`src/rtl/tag_cmd_sequencer.sv`:
```
// rtl/tag_cmd_sequencer.sv - control FSM that validates, dispatches and re-arms tag command packets
module tag_cmd_sequencer #(
    parameter int unsigned REARM_CYCLES = 2,
    parameter int unsigned TIMEOUT      = 255,
    parameter logic [11:0] NOREPLY_MASK = 12'h030
) (
    input  logic        clk,
    input  logic        reset,
    input  logic [11:0] cmd_in,
    input  logic        packet_complete,
    input  logic        crc5invalid,
    input  logic        crc16invalid,
    input  logic        handler_done,
    input  logic        tx_done,
    output logic        parser_reset,
    output logic        handler_start,
    output logic [3:0]  handler_sel,
    output logic        tx_go,
    output logic        busy,
    output logic        err_crc,
    output logic        err_timeout,
    output logic [7:0]  drop_count
);

    typedef enum logic [2:0] {
        S_IDLE,
        S_CHECK,
        S_DISPATCH,
        S_WAIT_HANDLER,
        S_WAIT_TX,
        S_REARM
    } state_t;

    localparam logic [7:0] WD_LAST    = 8'(TIMEOUT - 1);
    localparam logic [7:0] REARM_LAST = 8'(REARM_CYCLES - 1);

    state_t     state;
    logic [7:0] wd_cnt;
    logic [7:0] rearm_cnt;
    logic       noreply;
    logic [3:0] sel_idx;
    logic       sel_noreply;
    logic       bad_packet;
    logic [7:0] drop_inc;

    // Multi-hot commands resolve to the lowest set bit.
    function automatic logic [3:0] lowest_index(input logic [11:0] v);
        lowest_index = 4'd0;
        for (int i = 11; i >= 0; i--) begin
            if (v[i]) lowest_index = 4'(i);
        end
    endfunction

    assign sel_idx     = lowest_index(cmd_in);
    assign sel_noreply = |((12'd1 << sel_idx) & NOREPLY_MASK);
    assign bad_packet  = crc5invalid || crc16invalid || (cmd_in == 12'd0);
    assign drop_inc    = (drop_count == 8'hFF) ? drop_count : drop_count + 8'd1;

    always_ff @(posedge clk) begin
        if (reset) begin
            state         <= S_REARM;
            parser_reset  <= 1'b1;
            rearm_cnt     <= 8'd0;
            wd_cnt        <= 8'd0;
            noreply       <= 1'b0;
            handler_start <= 1'b0;
            handler_sel   <= 4'd0;
            tx_go         <= 1'b0;
            busy          <= 1'b0;
            err_crc       <= 1'b0;
            err_timeout   <= 1'b0;
            drop_count    <= 8'd0;
        end else begin
            handler_start <= 1'b0;
            err_crc       <= 1'b0;
            err_timeout   <= 1'b0;
            case (state)
                S_IDLE: begin
                    parser_reset <= 1'b0;
                    if (packet_complete) begin
                        state <= S_CHECK;
                        busy  <= 1'b1;
                    end
                end
                S_CHECK: begin
                    if (bad_packet) begin
                        err_crc      <= 1'b1;
                        drop_count   <= drop_inc;
                        state        <= S_REARM;
                        parser_reset <= 1'b1;
                        rearm_cnt    <= 8'd0;
                    end else begin
                        handler_sel   <= sel_idx;
                        noreply       <= sel_noreply;
                        handler_start <= 1'b1;
                        state         <= S_DISPATCH;
                    end
                end
                S_DISPATCH: begin
                    wd_cnt <= 8'd0;
                    state  <= S_WAIT_HANDLER;
                end
                S_WAIT_HANDLER: begin
                    // Completion is checked before the watchdog so done wins a tie.
                    if (handler_done) begin
                        if (noreply) begin
                            state        <= S_REARM;
                            parser_reset <= 1'b1;
                            rearm_cnt    <= 8'd0;
                        end else begin
                            state  <= S_WAIT_TX;
                            tx_go  <= 1'b1;
                            wd_cnt <= 8'd0;
                        end
                    end else if (wd_cnt == WD_LAST) begin
                        err_timeout  <= 1'b1;
                        drop_count   <= drop_inc;
                        state        <= S_REARM;
                        parser_reset <= 1'b1;
                        rearm_cnt    <= 8'd0;
                    end else begin
                        wd_cnt <= wd_cnt + 8'd1;
                    end
                end
                S_WAIT_TX: begin
                    if (tx_done) begin
                        tx_go        <= 1'b0;
                        state        <= S_REARM;
                        parser_reset <= 1'b1;
                        rearm_cnt    <= 8'd0;
                    end else if (wd_cnt == WD_LAST) begin
                        tx_go        <= 1'b0;
                        err_timeout  <= 1'b1;
                        drop_count   <= drop_inc;
                        state        <= S_REARM;
                        parser_reset <= 1'b1;
                        rearm_cnt    <= 8'd0;
                    end else begin
                        wd_cnt <= wd_cnt + 8'd1;
                    end
                end
                S_REARM: begin
                    if (rearm_cnt == REARM_LAST) begin
                        state        <= S_IDLE;
                        parser_reset <= 1'b0;
                        busy         <= 1'b0;
                    end else begin
                        rearm_cnt <= rearm_cnt + 8'd1;
                    end
                end
                default: begin
                    state        <= S_REARM;
                    parser_reset <= 1'b1;
                    rearm_cnt    <= 8'd0;
                    tx_go        <= 1'b0;
                    busy         <= 1'b1;
                end
            endcase
        end
    end

endmodule

```
`config.mk`:
```
export PLATFORM = ihp-sg13g2
export DESIGN_NAME = tag_cmd_sequencer
export DESIGN_NICKNAME = d
export VERILOG_FILES = /design/src/rtl/tag_cmd_sequencer.sv
export SDC_FILE = /design/constraint.sdc
export NUM_CORES = 1
export LEC_CHECK = 0
export BUFFER_PORTS_ARGS = -buffer_cell sg13g2_buf_2
export CAP_MARGIN = 20
export CELL_PAD_IN_SITES_DETAIL_PLACEMENT = 0
export CELL_PAD_IN_SITES_GLOBAL_PLACEMENT = 2
export CORE_MARGIN = 18
export CORE_UTILIZATION = 25
export CTS_CLUSTER_SIZE = 5
export DETAILED_ROUTE_END_ITERATION = 7
export PLACE_DENSITY = 0.6
export SLEW_MARGIN = 20
export SYNTH_ARGS = -nofsm -noshare
export SYNTH_HDL_FRONTEND = slang
export SYNTH_SLANG_ARGS = --single-unit
```
`constraint.sdc`:
```
create_clock -name clk -period 1.73 [get_ports clk]
set_clock_uncertainty 0.1 [all_clocks]
set_input_delay 0.4325 -clock clk [delete_from_list [all_inputs] [get_ports clk]]
set_output_delay 0.4325 -clock clk [all_outputs]
set_load 0.1 [all_outputs]
```
==> summary.txt, run 1 <==
Run status
  – Outcome: completed

CTS
  – CTS buffer count: 9
  – CTS max path bufs: 2
  – Worst-Skew Late Latency: 0.23 ns
  – CTS root buf: buf_4
  – Post-CTS Setup Inserts: 0
  – CTS tree: built
  – Clk slew on worst S/H paths: 0.04 ns
  – Sink Count: 38
  – CTS H-tree lvls: 3
  – CTS resizes: 0
  – Hold Buf Count CTS: 0

Timing
  – Relative slew slack: 86.82%
  – Achievable frequency: 633.9 MHz
  – Pins over their slew limit: 0
  – Final setup violation count: 0
  – Final TNS setup: 0 ns
  – Hold_ws: 0.2054 ns
  – Final setup margin: 0.1525 ns
  – Final Hold Fails: 0
  – Worst slew pin tran: 0.3305 ns
  – Max-fanout violation count: 0
  – Unrepaired setup endpoints after global routing: no
  – Period utilisation layout: 91.19%
  – Fin crit period: 1.578 ns

Placement
  – DPL Wire Length: 6762 µm
  – Worst slack, placed: -0.1162 ns
  – Placer congestion estimate: 0.5352
  – DP Cell Count: 366
  – IO Port Bufs: 36
  – DP Area: 4826 µm²

Setup path
  – Arrival time at the worst endpoint: 1.59 ns
  – R2R Path Start: wd_cnt[1]
  – CP Capture Type: flip-flop
  – Setup crit start kind: input port
  – Crit-path max FO: 6
  – Crit path required time: 1.74 ns
  – Critical path class: in2reg
  – Critical path origin: cmd_in[9]

Flow run
  – Max_cap viols: 0

Final layout
  – Antenna cells: 0
  – P&R area growth vs syn: 22.01%
  – Final core occ: 31.31%
  – Share of cells above drive strength 1: 14.32%
  – Final Non-Filler Cells: 377
  – Sequential cell area: 1862 µm²
  – Filler cell count: 1,113
  – Final-stage net count: 396
  – Multi-input logic area: 2027 µm²
  – Final Cell Area: 4968 µm²

Logic synthesis
  – Syn_area_per_cell: 15.02 µm²
  – Post-synthesis cell count: 271
  – Post-synthesis mux area share: 2.273%
  – Cell variety after synth: 30
  – Top-count cell post-synth: dfrbpq_1
  – Post-synthesis simple-gate area fraction: 30.71%
  – Synth Warn #: 1
  – Synthesized area: 4072 µm²
  – Compound-Gate Fraction of Synth Area: 13.59%
  – Area contributors post-synth: dfrbpq_1, a21oi_1, nor2_1
  – Largest family of logic cells by synthesized area: simple AND/OR/NAND/NOR gates
  – Post-synth top flop: dfrbpq_1
  – Post-synthesis xor/xnor area fraction: 3.209%
  – Share of the synthesized area in the top cell type: 45.72%
  – Top post-synthesis cells by count: dfrbpq_1, nor2_1, a21oi_1
  – Post-synthesis register bit count: 38
  – Synth area leader: dfrbpq_1
  – Seq/Total Area, Yosys: 45.72%

Route
  – Remaining antenna violation count: 0
  – Via Count: 2,076
  – WL per Instance: 22.70 µm
  – Vias per cell: 5.507
  – Drt drc: 0
  – Routed Wire Length: 8559 µm
  – DRT iter0 DRCs: 66
  – Drt pass-1 iters: 4

Floorplanning
  – Die Footprint: 26,770 µm²
  – Core ar.: 15,870 µm²
  – I/O pins: 37
  – Die Wd: 163.6 µm
  – Height of the die: 163.6 µm
  – Row cnt: 33
  – Tap Count: 0
  – Initial Util: 25.66%

Min path
  – HP Start: handler_sel[1]
  – Hold Path Class: reg2reg

Global route
  – First-pass GRT wire length: 13,360 µm
  – Vias in the first global route: 2,209
  – All-Layer GR Usage: 4.532%
  – Initial antenna violation count: 0
  – Remaining global-route overflow: 0
  – Largest net degree at the start of global routing: 9

Power and ir drop
  – PwrDens: 503.4 nW/µm²
  – Peak VDD IR: 5.639 mV
  – Pwr Total: 2.501 mW
  – P_leak: 684.2 nW
## path summary, 6_finish.rpt
| path | depth (start not counted) | slack (ns) | end |
|---|---|---|---|
| setup reg to reg | 6 | 0.16 | drop_count[3] |
| hold reg to reg | 2 | 0.21 | handler_sel[1] |
| setup / recovery | 7 | 0.15 | drop_count[3] |
| hold / removal | 2 | 0.21 | handler_sel[1] |
## power breakdown
group	total [mW]	switching, mW	internal, mW
Sequential	1.36	0.0636	1.29
Combinational	0.736	0.477	0.259
Clock	0.407	0.212	0.194
Total	2.50	0.753	1.75
## cell type report
cell class / count / area share [%]
sequential: 38 / 37.47
tie: 38 / 5.551
clock buffer: 9 / 2.630
multi-input combinational: 204 / 40.80
timing repair buffer: 67 / 11.25
clock inverter: 2 / 0.2191
inverter: 19 / 2.082
## kinds of logic (layout without fill, tap and decap cells)
group,after synthesis,after routing
DFF,38,38
xor gates and xnor gates,9,9
muxes,5,5
other,1,38
buffers and inverters,28,97
AOI/OAI and AO/OA,55,55
and+or+nand+nor,135,135
## critical path, stage by stage
cell,delay (ns)
buf_2,0.06
nor4_1,0.23
nand3_1,0.21
a221oi_1,0.18
buf_2,0.14
and4_1,0.18
mux2_1,0.16
## registers in the layout, indices dropped and copies added, names as in the netlist
name           cells
handler_start      1
err_crc            1
state              3
parser_reset       1
handler_sel        4
tx_go              1
busy               1
noreply            1
err_timeout        1
rearm_cnt          8
wd_cnt             8
drop_count         8
## cells in the final DEF, fill, tap and decap left out, drive strengths merged, types with 8 or more instances in the layout
cell	count
a21oi	26
buf	76
dfrbpq	38
inv	21
nand2	24
nand3	14
nor2	32
nor2b	13
nor3	9
nor4	10
o21ai	14
tiehi	38
xnor2	8
## routing by layer
metal,vias up,wire [µm],track usage [%]
Metal1,1155,-,-
Metal5,-,0,0
Metal4,0,27,0
Metal3,10,4093,7.781
Metal2,911,4438,10.64
No activity file was read; power rests on OpenSTA's default activity.
==> run 2: changes to the inputs <==
- RECOVER_POWER: unset -> 25
==> summary.txt, run 2 (synthesis results as in run 1) <==
Timing
  – Worst slew pin tran: 0.4253 ns (+0.09480 ns)
  – Unrepaired setup endpoints after global routing: no
  – Final setup margin: 0.1538 ns (+0.001322 ns)
  – Max-fanout violation count: 0 (unchanged)
  – Fin crit period: 1.576 ns (-0.001322 ns)
  – Final setup violation count: 0 (unchanged)
  – Relative slew slack: 83.04% (-3.8 points)
  – Period utilisation layout: 91.11% (about the same)
  – Pins over their slew limit: 0 (unchanged)
  – Achievable frequency: 634.4 MHz (about the same)
  – Final Hold Fails: 0 (unchanged)

Route
  – Vias per cell: 5.491 (-0.29%)
  – Routed Wire Length: 8545 µm (-0.16%)
  – DRT iter0 DRCs: 59 (-11%)
  – Remaining antenna violation count: 0 (unchanged)
  – DRT Metal2 WL: 4414 µm (-0.54%)
  – Metal3 WL: 4092 µm (about the same)
  – Drt pass-1 iters: 4 (unchanged)
  – Drt drc: 0 (unchanged)
  – Max layer used: Metal4
  – WL per Instance: 22.67 µm (-0.16%)
  – WL Metal4: 39 µm (+44%)
  – Via Count: 2,070 (-0.29%)

Floorplanning
  – Height of the die: 163.6 µm (unchanged)
  – Core ar.: 15,870 µm² (unchanged)
  – Tap Count: 0 (unchanged)
  – Row cnt: 33 (unchanged)
  – Initial Util: 25.66% (unchanged)
  – I/O pins: 37 (unchanged)
  – Die Wd: 163.6 µm (unchanged)
  – Die Footprint: 26,770 µm² (unchanged)

CTS
  – CTS max path bufs: 2 (unchanged)
  – Worst-Skew Late Latency: 0.23 ns (about the same)
  – Hold Buf Count CTS: 0 (unchanged)
  – CTS resizes: 0 (unchanged)
  – Sink Count: 38 (unchanged)
  – Post-CTS Setup Inserts: 0 (unchanged)
  – CTS H-tree lvls: 3 (unchanged)
  – CTS root buf: buf_4
  – CTS buffer count: 9 (unchanged)
  – Clk slew on worst S/H paths: 0.04 ns (about the same)
  – CTS tree: built

Final layout
  – Largest regs: drop_count x8, rearm_cnt x8, wd_cnt x8
  – Share of cells above drive strength 1: 11.14% (-3.2 points)
  – Filler cell count: 1,116 (+0.27%)
  – P&R area growth vs syn: 21.48%
  – Final core occ: 31.17% (-0.14 points)
  – Antenna cells: 0 (unchanged)
  – Most common cell after layout, fill and taps aside: buf_1
  – Final-stage net count: 396 (unchanged)
  – Commonest non-fill, non-tap cells in the layout: buf_1, dfrbpq_1, tiehi, nor2_1, buf_2

Global route
  – Remaining global-route overflow: 0 (unchanged)
  – All-Layer GR Usage: 4.532% (unchanged)
  – Vias in the first global route: 2,209 (unchanged)
  – Largest net degree at the start of global routing: 9 (unchanged)
  – First-pass GRT wire length: 13,360 µm (unchanged)
  – Initial antenna violation count: 0 (unchanged)

Setup path
  – Arrival time at the worst endpoint: 1.59 ns (about the same)
  – CP Capture Type: flip-flop
  – Most used cell along the critical path: buf_2
  – Crit-path max FO: 6 (unchanged)
  – Slowest CP cell: nor4_1
  – CP peak stage delay: 0.23 ns (about the same)
  – Worst-path cell chain: buf_2, nor4_1, nand3_1, a221oi_1, buf_2, and4_1, mux2_1
  – Crit path required time: 1.74 ns (about the same)
  – Setup crit start kind: input port
  – Critical path class: in2reg

Placement
  – DPL Wire Length: 6762 µm (unchanged)
  – IO Port Bufs: 36 (unchanged)
  – Worst slack, placed: -0.1162 ns (unchanged)
  – Placer congestion estimate: 0.5352 (unchanged)

Power and ir drop
  – PwrDens: 504.8 nW/µm² (+0.28%)
  – Peak VDD IR: 2.341 mV (-58%)
  – P_leak: 684.0 nW (about the same)
  – Pwr Total: 2.497 mW (-0.16%)

Run status
  – Outcome: completed

Min path
  – Hold Path Class: reg2reg

Flow run
  – Max_cap viols: 0 (unchanged)
## run 2: stage by stage
stage | area [µm²] | TNS, ns | hold slack, ns | std cells
floorplan | 4340 | 0 | 0.1918 | 308
global placement | 4826 | -0.4781 | 0.1959 | 366
detailed placement | 4826 | -0.9125 | 0.1897 | 366
CTS | 4968 | 0 | 0.2126 | 377
global route | 4946 | 0 | 0.2297 | 377
finish | 4946 | 0 | 0.2053 | 377
## run 2: area by class of cell
cell class / instances / area, µm² / area share [%]
repair buffers: 67 / 537.1 / 10.86
inverters: 19 / 103.4 / 2.091
clock inverters: 2 / 10.89 / 0.2201
multi-input cells: 204 / 2027 / 40.98
flip-flops and latches: 38 / 1862 / 37.64
clock buffers: 9 / 130.6 / 2.641
tie cells: 38 / 275.8 / 5.576
## run 2: routing by layer
layer | vias up | track usage, %
Metal5 | - | 0
Metal4 | 0 | 0
Metal3 | 8 | 7.781
Metal2 | 908 | 10.64
Metal1 | 1154 | -
## run 2: critical path: cells and delay by family
family | cells | cell delay, ns
buffers and inverters | 2 | 0.20
multiplexers | 1 | 0.16
AO/OA/AOI/OAI | 1 | 0.18
AND/OR/NAND/NOR | 3 | 0.62
## run 2: worst paths after layout
| check | from | endpoint | slack, ns | cells after the start |
|---|---|---|---|---|
| max reg2reg | wd_cnt[1] | drop_count[3] | 0.16 | 6 |
| max | cmd_in[9] | drop_count[3] | 0.15 | 7 |
| min | handler_sel[2] | handler_sel[2] | 0.21 | 2 |
| min reg2reg | handler_sel[2] | handler_sel[2] | 0.21 | 2 |
## run 2: report_power, final
| part | internal, mW | switching [mW] |
|---|---|---|
| logic | 0.255 | 0.477 |
| clock network | 0.194 | 0.213 |
| registers | 1.29 | 0.0631 |
==> run 3: changes to the inputs <==
- CORE_ASPECT_RATIO: unset -> 0.9
==> summary.txt, run 3 (synthesis results as in run 1) <==
Run status
  – Outcome: completed

CTS
  – Clk slew on worst S/H paths: 0.04 ns (about the same)
  – CTS root buf: buf_4
  – Worst-Skew Late Latency: 0.23 ns (about the same)
  – CTS max path bufs: 2 (unchanged)
  – CTS resizes: 0 (unchanged)
  – CTS H-tree lvls: 3 (unchanged)
  – Hold Buf Count CTS: 0 (unchanged)
  – CTS buffer count: 9 (unchanged)
  – CTS tree: built
  – Post-CTS Setup Inserts: 0 (unchanged)
  – Sink Count: 38 (unchanged)

Setup path
  – Worst-path cell chain: buf_2, nor4_1, nand3_1, a221oi_1, buf_2, buf_2, nand3_1, mux2_1
  – Setup crit start kind: input port
  – Crit path required time: 1.74 ns (about the same)
  – Worst Path Buf+Inv: 3 (+1)
  – CP peak stage delay: 0.22 ns (about the same)
  – CP top delay family: simple AND/OR/NAND/NOR gates
  – Most used cell along the critical path: buf_2
  – Crit-path max FO: 6 (unchanged)
  – Slowest CP cell: nor4_1
  – Critical path class: in2reg
  – Arrival time at the worst endpoint: 1.58 ns (about the same)
  – CP Capture Type: flip-flop

Global route
  – Largest net degree at the start of global routing: 9 (unchanged)
  – Vias in the first global route: 2,187 (-1.0%)
  – All-Layer GR Usage: 4.597% (+0.066 points)
  – First-pass GRT wire length: 13,620 µm (+2.0%)
  – Initial antenna violation count: 0 (unchanged)
  – Remaining global-route overflow: 0 (unchanged)

Floorplanning
  – Tap Count: 0 (unchanged)
  – Initial Util: 25.95% (+0.28 points)
  – I/O pins: 37 (unchanged)
  – Die Wd: 170.5 µm (+4.2%)
  – Die Footprint: 26,780 µm² (about the same)
  – Core ar.: 15,690 µm² (-1.1%)
  – Row cnt: 31 (-6.1%)
  – Height of the die: 157.1 µm (-4.0%)

Timing
  – Fin crit period: 1.566 ns (-0.009987 ns)
  – Period utilisation layout: 90.53% (-0.58 points)
  – Unrepaired setup endpoints after global routing: no
  – Max-fanout violation count: 0 (unchanged)
  – Final setup violation count: 0 (unchanged)
  – Pins over their slew limit: 0 (unchanged)
  – Relative slew slack: 82.74% (-0.30 points)
  – Hold_ws: 0.1919 ns (-0.01338 ns)
  – Final Hold Fails: 0 (unchanged)
  – Worst slew pin tran: 0.4327 ns (+0.007482 ns)
  – Achievable frequency: 638.5 MHz (+0.64%)
  – Final setup margin: 0.1638 ns (+0.009987 ns)

Power and ir drop
  – Seq pwr share: 53.4% (-1.0 points)
  – Internal power: 1.771 mW (+1.6%)
  – Peak VDD IR: 3.686 mV (+57%)
  – PwrDens: 510.5 nW/µm² (+1.1%)
  – Clock network fraction of design power: 16.5% (+0.2 points)
  – Logic pwr share: 30.1% (+0.8 points)
  – Switch share: 30.16% (about the same)
  – P_sw: 0.7648 mW (+1.6%)
  – P_leak: 677.8 nW (-0.90%)

Route
  – Via Count: 2,118 (+2.3%)
  – Vias per cell: 5.603 (+2.0%)
  – WL per Instance: 22.50 µm (-0.73%)
  – Remaining antenna violation count: 0 (unchanged)
  – Drt drc: 0 (unchanged)
  – Drt pass-1 iters: 4 (unchanged)
  – DRT iter0 DRCs: 128 (+120%)
  – Routed Wire Length: 8505 µm (-0.47%)

Final layout
  – Final-stage net count: 397 (+0.25%)
  – Sequential cell area: 1862 µm² (unchanged)
  – Multi-input logic area: 2027 µm² (unchanged)
  – Commonest non-fill, non-tap cells in the layout: buf_1, dfrbpq_1, tiehi, nor2_1, buf_2
  – P&R area growth vs syn: 22.01%
  – Filler cell count: 1,087 (-2.6%)
  – Most common cell after layout, fill and taps aside: buf_1
  – Antenna cells: 0 (unchanged)
  – Largest regs: drop_count x8, rearm_cnt x8, wd_cnt x8
  – Share of cells above drive strength 1: 11.11% (-0.029 points)

Placement
  – Worst slack, placed: -0.07561 ns (+0.04058 ns)
  – DPL Wire Length: 6602 µm (-2.4%)
  – Placer congestion estimate: 0.5218 (-2.5%)
  – IO Port Bufs: 36 (unchanged)

Flow run
  – Max_cap viols: 0 (unchanged)

Min path
  – Hold Path Class: reg2reg
[run 3: power groups by stage]
stage                     clock [mW]  sequential, mW  combinational (mW)
after floorplan                    0            1.46               0.407
after global placement             0            1.37               0.785
after detailed placement           0            1.37               0.769
after CTS                      0.441            1.35               0.773
after global routing           0.477            1.36               0.856
final                          0.418            1.36               0.763
[run 3: layer usage]
metal   global-route usage [%]  wire (µm)  vias to the layer above
Metal1                       -          -                     1157
Metal5                       0          0                        -
Metal3                   7.871       4078                       13
Metal2                   10.84       4359                      948
Metal4                       0         68                        0
[run 3: final timing paths]
path,startpoint,cells after the start,end,slack (ns)
worst min register to register,handler_sel[0],2,handler_sel[0],0.19
worst max-delay path,cmd_in[9],8,drop_count[1],0.16
worst max register to register,wd_cnt[3],7,drop_count[1],0.19
worst min-delay path,handler_sel[0],2,handler_sel[0],0.19
[run 3: worst register-to-register path, delay by kind of cell, from the launching register on]
family | cells | stage delay (ns)
multiplexers | 1 | 0.14
flip-flops | 1 | 0.22
buffers and inverters | 2 | 0.25
AO/OA/AOI/OAI | 1 | 0.17
AND/OR/NAND/NOR | 3 | 0.55
[run 3: area by class of cell]
| type | count | area share [%] |
|---|---|---|
| clock buffers | 9 | 2.630 |
| clock inverters | 2 | 0.2191 |
| inverters | 19 | 2.082 |
| multi-input cells | 204 | 40.80 |
| flip-flops and latches | 38 | 37.47 |
| tie cells | 38 | 5.551 |
| repair buffers | 68 | 11.25 |
[run 3: per-stage QoR]
step | util (%) | total power, mW | setup TNS (ns) | cells | instance area, µm²
floorplan | - | 1.862 | 0 | 308 | 4340
global placement | 30.89 | 2.157 | -0.2273 | 367 | 4848
detailed placement | 30.89 | 2.140 | -0.3519 | 367 | 4848
CTS | 31.80 | 2.569 | 0 | 378 | 4990
global route | 31.66 | 2.697 | 0 | 378 | 4968
finish | 31.66 | 2.536 | 0 | 378 | 4968
